**config.mk**
```make
export PLATFORM = asap7
export DESIGN_NAME = ram_fifo_ctrl
export DESIGN_NICKNAME = d
export VERILOG_FILES = /design/src/rtl/ram_fifo_ctrl.sv
export SDC_FILE = /design/constraint.sdc
export NUM_CORES = 1
export LEC_CHECK = 0
export ABC_AREA = 1
export BUFFER_PORTS_ARGS = -buffer_cell BUFx2_ASAP7_75t_R
export CELL_PAD_IN_SITES_DETAIL_PLACEMENT = 2
export CELL_PAD_IN_SITES_GLOBAL_PLACEMENT = 2
export CORE_AREA = 1 1 8.9 9.1
export CORNER = BC
export CTS_CLUSTER_DIAMETER = 15
export DETAILED_ROUTE_END_ITERATION = 8
export DIE_AREA = 0 0 9.9 10.1
export HOLD_SLACK_MARGIN = 8.0
export PLACE_DENSITY = 0.74
export SLEW_MARGIN = 5
export SYNTH_ARGS = -nofsm -noshare
export SYNTH_HDL_FRONTEND = slang
export SYNTH_SLANG_ARGS = --single-unit
```
**constraint.sdc**
```tcl
# times in ps, capacitances in fF
create_clock -name clk -period 625 [get_ports clk]
set_input_delay 31.25 -clock clk [delete_from_list [all_inputs] [get_ports clk]]
set_output_delay 31.25 -clock clk [all_outputs]
set_load 2 [all_outputs]
```
**src/rtl/ram_fifo_ctrl.sv**
```systemverilog
// ram_fifo_ctrl: FIFO controller in front of a single-port synchronous RAM.
// A one-entry output register is prefetched from the RAM, so up to DEPTH+1
// words are held in total. Reads take priority over writes for the RAM port.
// Optional feature: define RAM_FIFO_CTRL_ALMOST_FULL_EN to add the registered
// almost_full output (count >= AF_LEVEL).
//
// state  | meaning
// S_IDLE | no read in flight; a prefetch read or a write may use the RAM
// S_RD   | read issued last cycle; ram_dout is captured into rd_data
module ram_fifo_ctrl #(
  parameter int DATA_WIDTH = 8,
  parameter int ADDR_WIDTH = 4,
  parameter int AF_LEVEL   = 12
) (
  input  logic                  clk,
  input  logic                  rst,
  input  logic                  wr_valid,
  output logic                  wr_ready,
  input  logic [DATA_WIDTH-1:0] wr_data,
  output logic                  rd_valid,
  input  logic                  rd_ready,
  output logic [DATA_WIDTH-1:0] rd_data,
  output logic [ADDR_WIDTH:0]   count,
  output logic                  ram_we,
  output logic                  ram_re,
  output logic [ADDR_WIDTH-1:0] ram_addr,
  output logic [DATA_WIDTH-1:0] ram_din,
  input  logic [DATA_WIDTH-1:0] ram_dout
`ifdef RAM_FIFO_CTRL_ALMOST_FULL_EN
  ,
  output logic                  almost_full
`endif
);

  localparam int DEPTH = 2**ADDR_WIDTH;
  localparam logic [ADDR_WIDTH:0] DEPTH_CNT = (ADDR_WIDTH+1)'(DEPTH);

  typedef enum logic {S_IDLE, S_RD} state_t;

  state_t                state;
  logic [ADDR_WIDTH-1:0] wr_ptr;
  logic [ADDR_WIDTH-1:0] rd_ptr;
  logic [ADDR_WIDTH:0]   count_nxt;
  logic                  rd_go;
  logic                  wr_fire;

  // RAM port arbitration: prefetch read wins, write fills remaining cycles
  always_comb begin
    rd_go     = !rst && (state == S_IDLE) && !rd_valid && (count != '0);
    wr_ready  = !rst && (count < DEPTH_CNT) && !rd_go;
    wr_fire   = wr_valid && wr_ready;
    ram_we    = wr_fire;
    ram_re    = rd_go;
    ram_addr  = '0;
    ram_din   = '0;
    count_nxt = count;
    if (wr_fire) begin
      ram_addr  = wr_ptr;
      ram_din   = wr_data;
      count_nxt = count + 1'b1;
    end else if (rd_go) begin
      ram_addr  = rd_ptr;
      count_nxt = count - 1'b1;
    end
  end

  // Pointers, occupancy and the read FSM with its output register
  always_ff @(posedge clk) begin
    if (rst) begin
      state    <= S_IDLE;
      wr_ptr   <= '0;
      rd_ptr   <= '0;
      count    <= '0;
      rd_valid <= 1'b0;
      rd_data  <= '0;
    end else begin
      count <= count_nxt;
      if (wr_fire)
        wr_ptr <= wr_ptr + 1'b1;
      if (rd_go)
        rd_ptr <= rd_ptr + 1'b1;
      case (state)
        S_IDLE: begin
          if (rd_valid && rd_ready)
            rd_valid <= 1'b0;
          if (rd_go)
            state <= S_RD;
        end
        S_RD: begin
          // rd_valid is always low here, so no consume can collide with the load
          rd_data  <= ram_dout;
          rd_valid <= 1'b1;
          state    <= S_IDLE;
        end
      endcase
    end
  end

`ifdef RAM_FIFO_CTRL_ALMOST_FULL_EN
  localparam logic [ADDR_WIDTH:0] AF_CNT = (ADDR_WIDTH+1)'(AF_LEVEL);

  // Registered from the next count so it tracks count without a cycle of lag
  always_ff @(posedge clk) begin
    if (rst)
      almost_full <= 1'b0;
    else
      almost_full <= (count_nxt >= AF_CNT);
  end
`endif

endmodule

```
Word level (Yosys, flattened, before mapping)
Index checks and enable logic that the tools add are counted.

word-level totals
  memories = 0
  input port bits = 20
  bits in writable memories = 0
  register bits after elaboration = 23
  latch bits = 0
  word-level logic and storage cells = 34
  output and inout bits = 29
  bits in read-only memories = 0

cells by class
  multipliers = 0
  shift-type cells = 0
  mux-type cells = 9
  add/sub/neg operators = 4
  div/mod/pow operators = 0
  $lt $le $gt $ge = 1
  reduce and logical (&&, ||, !) cells = 12
  equal/unequal tests = 1
  bitwise gates (word level) = 1

operators by type and width
  cell                                                                 number
  5-bit two-way mux                                                    2
  4-bit by 1-bit adder with 4-bit output (second input constant)       2
  4-bit two-way mux                                                    2
  8-bit two-way mux                                                    1
  1-bit logical AND                                                    7
  5-bit by 1-bit adder with 5-bit output (second input constant)       1
  5-bit less-than comparator (second input constant)                   1
  5-bit nonzero test                                                   1
  5-bit by 1-bit subtractor with 5-bit output (second input constant)  1
  1-bit one-hot mux with 2 select lines                                2
  1-bit zero test                                                      3
  1-bit two-way mux                                                    2
  2-bit by 1-bit != test with 1-bit output (second input constant)     1
  2-bit nonzero test                                                   1
  1-bit inverter                                                       1

Longest topological paths before layout
Gate-level depths: netlist of run 1.

  depth in word-level cells = 8
  gate-level depth with buffers = 13

Worst setup path after synthesis of run 1
OpenSTA, ideal clock, no wires.

  kind = flip-flop to flip-flop
  from = reg state
  to = reg count[3]
  cell stages (with the launch flop) = 14
  setup slack = 342.3 ps
  arrival = 273.5 ps
  cell sequence = DFFHQNx1 > BUFx6f > NAND2x2 > NOR2x1 > OAI21x1 > NAND3x2 > INVx5 > BUFx6f > FAx1 > FAx1 > AND2x2 > AOI21x1 > AND2x2 > NOR2x1

between the ends
  cells in the longest elaborated chain, start to end = 8

RTL lines
  what                                                     RTL line  source
  from (decl)                                              40        state_t state;
  from (signal assigned)                                   70        state <= S_IDLE;
  from (signal assigned)                                   87        state <= S_RD;
  from (signal assigned)                                   93        state <= S_IDLE;
  1-bit inverter *                                         n/a
  1-bit logical AND * (3 in a row)                         49        rd_go = !rst && (state == S_IDLE) && !rd_valid && (count != '0);
  1-bit zero test *                                        50        wr_ready = !rst && (count < DEPTH_CNT) && !rd_go;
  1-bit logical AND *                                      50
  1-bit logical AND *                                      51        wr_fire = wr_valid && wr_ready;
  named net ram_we                                         24        output logic ram_we,
  5-bit two-way mux or 2-bit nonzero test (tied branches)  n/a
  to (signal assigned)                                     77        count <= count_nxt;
  to (decl)                                                23        output logic [ADDR_WIDTH:0] count,

Mark *: on every way through the listed nets, which the timed path passes. The rest lies on a longest branch.
A chain may end at the register's enable or synchronous reset.

Final worst setup path of run 1
  from = reg state
  to = reg count[3]

between the ends
  cells in the longest elaborated chain, start to end = 8

RTL lines
  what                                                     RTL line
  1-bit inverter *                                         n/a
  1-bit logical AND * (3 in a row)                         49
  1-bit zero test                                          50
  1-bit logical AND                                        50
  1-bit logical AND                                        51
  5-bit two-way mux or 2-bit nonzero test (tied branches)  n/a

Mark *: on every way between the ends. The rest lies on a longest branch, timed or not.

==> metrics.yaml, run 1 <==
timing:
  finalMaxSlewViolations: 0
  slew_headroom: 0.567
  hold_viol: 0
  worstMarginPinSlew_ps: 139
  rsz0062_at_grt: "no"
  period_share: 0.482
  tns_ps: 0
  clock-skew-final_ps: 3.58
  setup_violations: 0
  clock.fmax_ghz: 3.32
  period_needed_ps: 301
clocking:
  cts_hold_buf: 0
  cts_buffer_depth: 2
  cts_sinks: 23
  numCtsBuffers: 3
  postCtsSetupRepairBufs: 0
  htree_num_levels: 1
  cts_resized: 0
  insertion_delay_ps: 37
  clockRootBuffer: "BUFx2"
  path_clk_slew_ps: 33
  cts_tree: "built"
global_routing:
  first_global_vias: 1411
  grt_pass1_wl_um: 662
  top_usage_layer: "M3"
  grt_overflow: 0
  use_m3: 0.107
  gr-usage-all-layers: 0.0519
  grt_max_degree: 22
  grtUsagem2: 0.103
  use_m4: 0.0341
critical_path:
  end_kind: "flip-flop"
  critPathLaunchType: "flip-flop"
  startpoint: "state"
  crit_fanout: 15
  cpPeakStageDelay_ps: 66
  rr_worst_depth: 11
  rrSetupSlack_ps: 324
  path_cells: "NAND2x2 > NOR2x1 > OAI21x1 > NAND3x2 > INVx5 > FAx1 > FAx1 > AND2x2 > AOI21x1 > OAI21x1 > NOR2x1"
  crit_type: "flip-flop to flip-flop"
  reg2reg_from: "state"
  critPathArrivalTime_ps: 328
  cp.required_ps: 652
  slowest_stage: "DFFHQNx1"
  r2r_end: "count[3]"
pwr:
  leakagePower_nw: 14.0
  power_density_nw_per_um2: 12300
  p_total_uw: 287
  ir_drop_mv: 2.11
logic_synthesis:
  synthCells: 148
  ys_types: 23
  seq_area_frac_synth: 0.371
  ys.flop_type: "DFFHQNx1"
  synth.avg_cell_area_um2: 0.122
  yosys_warnings: 1
  synth.cell_area_um2: 18.1
  synth-seq-cells: 23
  synth_fp_nets: 170
  async_reset_ff_frac: 0
die:
  rows: 29
  num_io_pins: 49
  initial_core_util: 0.295
  die_w_um: 9.90
  die-area_um2: 100
  coreArea_um2: 61.3
  die_h_um: 10.1
routing:
  drt-vias-per-instance: 5.23
  wirelength_um: 404
  wl_m2_um: 161
  wire_per_inst_um: 1.60
  vias: 1323
  first_pass_iters: 2
  first_iter_violations: 29
  ant_nets: 0
  routed-wl-m3_um: 187
  drc: 0
  wl_m4_um: 49
layout:
  final_cells: 253
  seq_area_um2: 6.71
  final_common_cell: "BUFx2"
  synthToLayoutAreaGrowth_pct: 29.4
  drive_gt1_frac: 0.492
  fillers: 396
  diodes: 0
  layout_common_cells: "BUFx2, INVx1, DFFHQNx1, OA21x2, AND2x2"
  nets: 218
  multi_input_comb_area_um2: 9.43
flow_run:
  cap_violations: 0
placement:
  gp_congestion: 0.561
  portBuffers: 48
  dp_hpwl_um: 346
  place_inst: 249
min_path:
  holdPathStages: 3
  whs_endpoint: "rd_valid"
  hold_path_class: "input pin to flip-flop"
  min-delay-start: "rd_ready"
status:
  outcome: "finished, final reports clean"
-- how the worst max path moves through the flow --
stage | endpoint | cells past startpoint
after global placement | count[3] | 11
after global routing | count[3] | 11
after floorplan | count[3] | 13
after CTS | count[3] | 11
final | count[3] | 11
after detailed placement | count[3] | 11
-- registers in the layout, summed over array words and instances (netlist names) --
register,count
state,1
count,5
rd_data,8
rd_valid,1
rd_ptr,4
wr_ptr,4
-- power breakdown --
part / switching (mW) / internal (mW) / leakage (nW)
Clock: 0.0191 / 0.0279 / 0.587
Sequential: 0.0159 / 0.0857 / 3.73
Combinational: 0.0793 / 0.0593 / 9.65
-- cells in the mapped netlist, types with 2 or more instances --
cell	count	share of area
DFFHQNx1	23	0.37
NOR2x1	12	0.058
FAx1	2	0.023
BUFx2	2	0.0081
AO32x1	3	0.019
NAND3x1	2	0.018
AO21x1	3	0.015
AOI21x1	6	0.039
AND3x1	3	0.015
INVx1	29	0.070
OAI21x1	8	0.052
BUFx6f	2	0.016
NAND2x1	6	0.029
OA21x2	19	0.11
AND2x2	17	0.082
XOR2x2	3	0.027
OR3x1	2	0.0097
-- critical path: cells and delay by family (launching register included) --
| family | cells | cell delay, ps |
|---|---|---|
| compound gates | 3 | 51 |
| fa+ha+maj | 2 | 65 |
| buf+inv | 1 | 17 |
| flops | 1 | 66 |
| simple gates | 5 | 88 |
-- stage by stage --
step           hold slack, ps  setup WS [ps]  area, um^2  utilization
6_report                 12.1            324        23.4        0.382
4_1_cts                  11.4            321        23.4        0.382
2_1_floorplan            36.1            342        18.1            -
3_3_place_gp             44.8            329        22.8        0.371
3_5_place_dp             45.5            324        22.8        0.371
5_1_grt                  11.7            306        23.4        0.382
-- kinds of logic after synthesis --
group                      after synthesis  share of synthesized area
AOI/OAI and AO/OA                       40                      0.237
xor gates and xnor gates                 3                     0.0266
adders and majority gates                2                     0.0226
buffers and inverters                   36                      0.108
DFF                                     23                      0.371
and+or+nand+nor                         44                      0.235
-- per-layer routing --
| metal | vias to the layer above | part of all wire |
|---|---|---|
| M4 | 13 | 0.12 |
| M5 | 0 | 0.015 |
| M7 | - | 0 |
| M3 | 69 | 0.46 |
| M2 | 691 | 0.40 |
| M1 | 550 | - |
| M6 | 0 | 0 |
-- final cells by class --
class	count	share of cell area
repair buffers	48	0.149
clock buffers	4	0.0280
flip-flops and latches	23	0.286
inverters	31	0.0610
multi-input cells	89	0.403
well taps	58	0.0722
No activity file was read; power rests on OpenSTA's default activity.
==> run 2, diff against run 1 <==
--- a/config.mk
+++ b/config.mk
@@ -5,17 +5,17 @@
 export SDC_FILE = /design/constraint.sdc
 export NUM_CORES = 1
 export LEC_CHECK = 0
-export ABC_AREA = 1
+export ABC_AREA = 0
 export BUFFER_PORTS_ARGS = -buffer_cell BUFx2_ASAP7_75t_R
 export CELL_PAD_IN_SITES_DETAIL_PLACEMENT = 2
 export CELL_PAD_IN_SITES_GLOBAL_PLACEMENT = 2
-export CORE_AREA = 1 1 8.9 9.1
+export CORE_AREA = 1 1 9.1 9.3
 export CORNER = BC
 export CTS_CLUSTER_DIAMETER = 15
 export DETAILED_ROUTE_END_ITERATION = 8
-export DIE_AREA = 0 0 9.9 10.1
+export DIE_AREA = 0 0 10.1 10.3
 export HOLD_SLACK_MARGIN = 8.0
-export PLACE_DENSITY = 0.74
+export PLACE_DENSITY = 0.71
 export SLEW_MARGIN = 5
 export SYNTH_ARGS = -nofsm -noshare
 export SYNTH_HDL_FRONTEND = slang
==> constraint.sdc (replaced) <==
# times in ps, capacitances in fF
create_clock -name clk -period 280 [get_ports clk]
set_input_delay 14 -clock clk [delete_from_list [all_inputs] [get_ports clk]]
set_output_delay 14 -clock clk [all_outputs]
set_load 2 [all_outputs]
==> run 2 against run 1 <==
Against the previous run: die area up 4.0%; sequential power increased by 110%; via count grew 24%; wire length increased by 28%; sequential share of layout area fell by 2.8 points; critical path type unchanged.
==> metrics.yaml, run 2 <==
die:
  rows: 30  # +3.4%
  die_w_um: 10.1  # +2.0%
  die_h_um: 10.3  # +2.0%
  num_io_pins: 49  # unchanged
  initial_core_util: 0.288  # -0.00722
  coreArea_um2: 65.2  # +6.3%
  die-area_um2: 104  # +4.0%
placement:
  gp_congestion: 0.506  # -9.9%
  place_area_um2: 23.9  # +5.1%
  portBuffers: 48  # unchanged
  pre_cts_ws_ps: 13.7  # -310 ps
  dp_hpwl_um: 383  # +11%
clocking:
  insertion_delay_ps: 36  # -2 ps
  postCtsSetupRepairBufs: 0  # unchanged
  cts_buffer_depth: 2  # unchanged
  cts_tree: "built"
  htree_num_levels: 1  # unchanged
  numCtsBuffers: 3  # unchanged
  path_clk_slew_ps: 30  # -3 ps
  cts_sinks: 23  # unchanged
  clockRootBuffer: "BUFx2"
logic_synthesis:
  yosys.area_share.simple: 0.249  # +0.0133
  synth_fp_nets: 165  # -2.9%
  synth-seq-cells: 23  # unchanged
  synth.cell_area_um2: 18.8  # +3.7%
  seq_area_frac_synth: 0.357  # -0.0132
  synth_commonest_cells: "DFFHQNx1, INVx1, AND3x1"
  ys.flop_type: "DFFHQNx1"
  synthCells: 143  # -3.4%
  synth_top_area_frac: 0.357  # -0.0132
  ys_types: 39  # +70%
  synthAdderAreaFrac: 0.0218  # -0.000806
  synth_area_leaders: "DFFHQNx1, OA211x2, AND3x1, NAND2x1, INVx1"
  synth_area_leader_cell: "DFFHQNx1"
  synth.avg_cell_area_um2: 0.131  # +7.3%
  yosys_warnings: 1  # unchanged
  async_reset_ff_frac: 0  # unchanged
  synth_compound_area_frac: 0.243  # +0.00630
  synth_comb_area_leader: "simple AND/OR/NAND/NOR gates"
  synth_xor_area_frac: 0.0171  # -0.00950
global_routing:
  grt_pass1_wl_um: 837  # +26%
  grt_max_degree: 21  # -4.5%
  grtUsagem2: 0.119  # +0.0159
  use_m4: 0.0259  # -0.00819
  gr-usage-all-layers: 0.0630  # +0.0111
  grt_overflow: 0  # unchanged
  top_usage_layer: "M3"
  use_m3: 0.138  # +0.0309
  first_global_vias: 1740  # +23%
layout:
  diodes: 0  # unchanged
  synthToLayoutAreaGrowth_pct: 38.1
  fin_area_um2: 25.9  # +11%
  largest_reg_flops: 8  # unchanged
  final_core_util: 0.398  # +0.0156
  multi_input_comb_area_um2: 9.96  # +5.6%
  seq_area_um2: 6.71  # unchanged
  drive_gt1_frac: 0.544  # +0.0515
  nets: 240  # +10%
  largestRegisters: "rd_data (8), count (5)"
  largest_register: "rd_data"
  fillers: 416  # +5.1%
  final_common_cell: "BUFx2"
  layout_common_cells: "BUFx2, INVx1, DFFHQNx1, AND3x1, OA211x2"
pwr:
  ir_drop_mv: 5.45  # +160%
  power_density_nw_per_um2: 29300  # +140%
  leakagePower_nw: 15.2  # +9.0%
timing:
  finalWorstSetupSlack_ps: 14.8  # -309 ps
  worstMarginPinSlew_ps: 50.9  # -87.7 ps
  whs_ps: 15.3  # +3.16 ps
  rsz0062_at_grt: "no"
  clock.fmax_ghz: 3.77  # +14%
  hold_viol: 0  # unchanged
  setup_violations: 0  # unchanged
  clock-skew-final_ps: 2.28  # -1.31 ps
  period_share: 0.947  # +0.466
  period_needed_ps: 265  # -35.8 ps
  tns_ps: 0  # unchanged
  slew_headroom: 0.841  # +0.274
  finalMaxSlewViolations: 0  # unchanged
flow_run:
  cap_violations: 0  # unchanged
routing:
  drc: 0  # unchanged
  wire_per_inst_um: 1.86  # +17%
  ant_nets: 0  # unchanged
  wirelength_um: 516  # +28%
  first_pass_iters: 2  # unchanged
  vias: 1635  # +24%
  first_iter_violations: 8  # -72%
  drt-vias-per-instance: 5.90  # +13%
critical_path:
  crit_type: "flip-flop to flip-flop"
  cp_top_family: "simple AND/OR/NAND/NOR gates"
  critPathLaunchType: "flip-flop"
  cpPeakStageDelay_ps: 42  # -24 ps
  end_kind: "flip-flop"
  slowest_stage: "DFFHQNx1"
  cp.required_ps: 309  # -343 ps
  crit_fanout: 14  # -1
  path_buf_inv: 2  # +1
  cp_common_cell: "FAx1"
  path_cells: "AND5x1 > OR2x4 > NAND2x2 > INVx3 > FAx1 > FAx1 > INVx1 > AND4x2 > AO22x1 > AO21x1"
  critPathArrivalTime_ps: 294  # -34 ps
  startpoint: "count[2]"
  reg2reg_from: "count[2]"
min_path:
  min-delay-start: "rst"
  hold_path_class: "input pin to flip-flop"
status:
  outcome: "finished, final reports clean"
run 2: layout make-up:
type / count / area share
repair buffers: 79 / 0.228
multi-input cells: 86 / 0.384
clock buffers: 4 / 0.0174
well taps: 60 / 0.0675
flip-flops and latches: 23 / 0.259
inverters: 25 / 0.0439
run 2: per-layer routing:
metal  vias up  wire length (um)
M1         639                 -
M2         885               185
M3          81               266
M4          30                36
M5           0                26
M6           0                 0
M7           -                 0
run 2: timing repair:
action,4_1_cts,5_1_grt
endpoints found under the hold margin,13,0
setup endpoints to repair,0,0
hold buffers,21,0
gates resized for setup,0,0
run 2: worst paths after layout:
path,endpoint,slack (ps),cells past startpoint
min reg2reg,rd_ptr[0],49,2
min,rd_valid,15,4
max reg2reg,count[3],15,10
max,count[3],15,10
run 2: kinds of logic (layout without fill, tap and decap cells):
logic type,Yosys count,in the layout
AOI/OAI and AO/OA,33,33
xor gates and xnor gates,2,2
adders and majority gates,2,2
buffers and inverters,34,108
DFF,23,23
and+or+nand+nor,49,49
run 2: power by group:
part | internal (mW) | total (mW) | switching [mW]
Sequential | 0.189 | 0.215 | 0.0262
Combinational | 0.209 | 0.463 | 0.255
Clock | 0.0390 | 0.0793 | 0.0403
Total | 0.437 | 0.758 | 0.321
run 2: per-stage QoR:
step | std cells | total power [mW]
floorplan | 143 | 0.589
global placement | 252 | 0.670
detailed placement | 252 | 0.678
CTS | 277 | 0.762
global route | 277 | 0.788
finish | 277 | 0.758
run 2: tightest hold or removal path: stages:
cell and delay [ps]:
BUFx2 10, BUFx2 18, NOR2x1 10, BUFx2 12
==> run 3, diff against run 2 <==
--- a/config.mk
+++ b/config.mk
@@ -9,13 +9,13 @@
 export BUFFER_PORTS_ARGS = -buffer_cell BUFx2_ASAP7_75t_R
 export CELL_PAD_IN_SITES_DETAIL_PLACEMENT = 2
 export CELL_PAD_IN_SITES_GLOBAL_PLACEMENT = 2
-export CORE_AREA = 1 1 9.1 9.3
+export CORE_AREA = 1 1 9.8 10
 export CORNER = BC
 export CTS_CLUSTER_DIAMETER = 15
 export DETAILED_ROUTE_END_ITERATION = 8
-export DIE_AREA = 0 0 10.1 10.3
+export DIE_AREA = 0 0 10.8 11
 export HOLD_SLACK_MARGIN = 8.0
-export PLACE_DENSITY = 0.71
+export PLACE_DENSITY = 0.62
 export SLEW_MARGIN = 5
 export SYNTH_ARGS = -nofsm -noshare
 export SYNTH_HDL_FRONTEND = slang
==> run 3 against run 2 <==
Against the previous run: register-to-register slack improved by 12 ps; sequential share of layout area is 0.058 points higher; sequential power hardly changed; critical endpoint unchanged; largest power group unchanged.
==> metrics.yaml, run 3 (synthesized netlist as in run 2, its figures left out) <==
status:
  outcome: "finished, final reports clean"
critical_path:
  critPathLaunchType: "flip-flop"
  crit_fanout: 4  # -10
  reg2reg_from: "count[4]"
  critPathArrivalTime_ps: 285  # -9 ps
  startpoint: "count[4]"
  end_kind: "flip-flop"
  cp.required_ps: 311  # +2 ps
  crit_type: "flip-flop to flip-flop"
die:
  die_w_um: 10.8  # +6.9%
  die_h_um: 11  # +6.8%
  coreArea_um2: 77.9  # +20%
  num_io_pins: 49  # unchanged
  rows: 33  # +10%
  initial_core_util: 0.241  # -0.0472
  die-area_um2: 119  # +14%
timing:
  period_needed_ps: 254  # -11.6 ps
  slew_headroom: 0.839  # -0.00146
  period_share: 0.906  # -0.0415
  rsz0062_at_grt: "no"
  hold_viol: 0  # unchanged
  setup_violations: 0  # unchanged
  clock.fmax_ghz: 3.94  # +4.6%
  clock-skew-final_ps: 3.62  # +1.34 ps
  worstMarginPinSlew_ps: 51.4  # +0.467 ps
  tns_ps: 0  # unchanged
  finalMaxSlewViolations: 0  # unchanged
clocking:
  htree_num_levels: 1  # unchanged
  numCtsBuffers: 3  # unchanged
  clockRootBuffer: "BUFx2"
  postCtsSetupRepairBufs: 0  # unchanged
  path_clk_slew_ps: 31  # about the same
  insertion_delay_ps: 36  # about the same
  cts_hold_buf: 19  # -9.5%
  cts_buffer_depth: 2  # unchanged
  cts_tree: "built"
  cts_resized: 0  # unchanged
  cts_sinks: 23  # unchanged
global_routing:
  use_m4: 0.0273  # +0.00144
  grtUsagem2: 0.111  # -0.00828
  grt_overflow: 0  # unchanged
  gr-usage-all-layers: 0.0540  # -0.00901
  top_usage_layer: "M3"
  first_global_vias: 1726  # -0.80%
  grt_pass1_wl_um: 828  # -1.1%
  use_m3: 0.114  # -0.0235
  grt_max_degree: 21  # unchanged
layout:
  seq_area_um2: 6.71  # unchanged
  multi_input_comb_area_um2: 9.96  # unchanged
  diodes: 0  # unchanged
  largestRegisters: "rd_data (8), count (5)"
  largest_register: "rd_data"
  layout_common_cells: "BUFx2, INVx1, DFFHQNx1, AND3x1, OA211x2"
  final_common_cell: "BUFx2"
  largest_reg_flops: 8  # unchanged
  synthToLayoutAreaGrowth_pct: 37.8
  final_core_util: 0.332  # -0.0659
  drive_gt1_frac: 0.542  # -0.00211
  nets: 239  # -0.42%
  fillers: 489  # +18%
routing:
  vias: 1595  # -2.4%
  first_pass_iters: 2  # unchanged
  first_iter_violations: 37  # +29
  ant_nets: 0  # unchanged
  wire_per_inst_um: 1.82  # -2.2%
  wirelength_um: 514  # -0.39%
  drt-vias-per-instance: 5.66  # -4.2%
  drc: 0  # unchanged
placement:
  portBuffers: 48  # unchanged
  dp_hpwl_um: 389  # +1.6%
  gp_congestion: 0.530  # +4.7%
min_path:
  min-delay-start: "ram_dout[6]"
  hold_path_class: "input pin to flip-flop"
pwr:
  leakagePower_nw: 15.0  # -1.5%
  ir_drop_mv: 5.05  # -7.3%
  power_density_nw_per_um2: 28600  # -2.2%
flow_run:
  cap_violations: 0  # unchanged
==> run 3: layer usage <==
| metal | routed length (um) | up-vias |
|---|---|---|
| M7 | 0 | - |
| M6 | 0 | 0 |
| M5 | 8 | 0 |
| M4 | 53 | 16 |
| M3 | 260 | 74 |
| M2 | 191 | 868 |
| M1 | - | 637 |
==> run 3: path summary, 6_finish.rpt <==
path	to	slack (ps)	depth (start not counted)
max	count[3]	26	10
min	rd_data[6]	9	3
max reg2reg	count[3]	26	10
min reg2reg	rd_ptr[0]	49	2
==> run 3: area by class of cell <==
cell class | instances | share of cell area
clock buffer | 4 | 0.0113
sequential | 23 | 0.259
timing repair buffer | 78 | 0.226
tap | 66 | 0.0745
inverter | 25 | 0.0440
multi-input combinational | 86 | 0.385
==> run 3: per-stage QoR <==
step | cells | setup slack, ps | cell area [um^2] | hold WS (ps) | power (mW)
2_1_floorplan | 143 | 4.72 | 18.8 | 23.2 | 0.589
3_3_place_gp | 258 | 30.9 | 24.1 | 34.3 | 0.676
3_5_place_dp | 258 | 24.1 | 24.1 | 34.8 | 0.683
4_1_cts | 281 | 25.2 | 25.8 | 8.20 | 0.746
5_1_grt | 282 | 17.6 | 25.9 | 8.16 | 0.771
6_report | 282 | 26.4 | 25.9 | 8.82 | 0.739
==> run 3: report_power, final <==
part           internal (mW)  switching (mW)  total, mW
registers              0.189          0.0263      0.215
clock network         0.0192          0.0388     0.0580
logic                  0.212           0.254      0.466
total                  0.420           0.320      0.739
==> run 3: critical path, cell delays in order, from the launching register on <==
cell and delay [ps]:
DFFHQNx1 42, AND5x1 28, OR2x4 29, NAND2x2 11, INVx3 8, FAx1 28
FAx1 30, INVx1 12, AND4x2 28, AO22x1 17, AO21x1 14
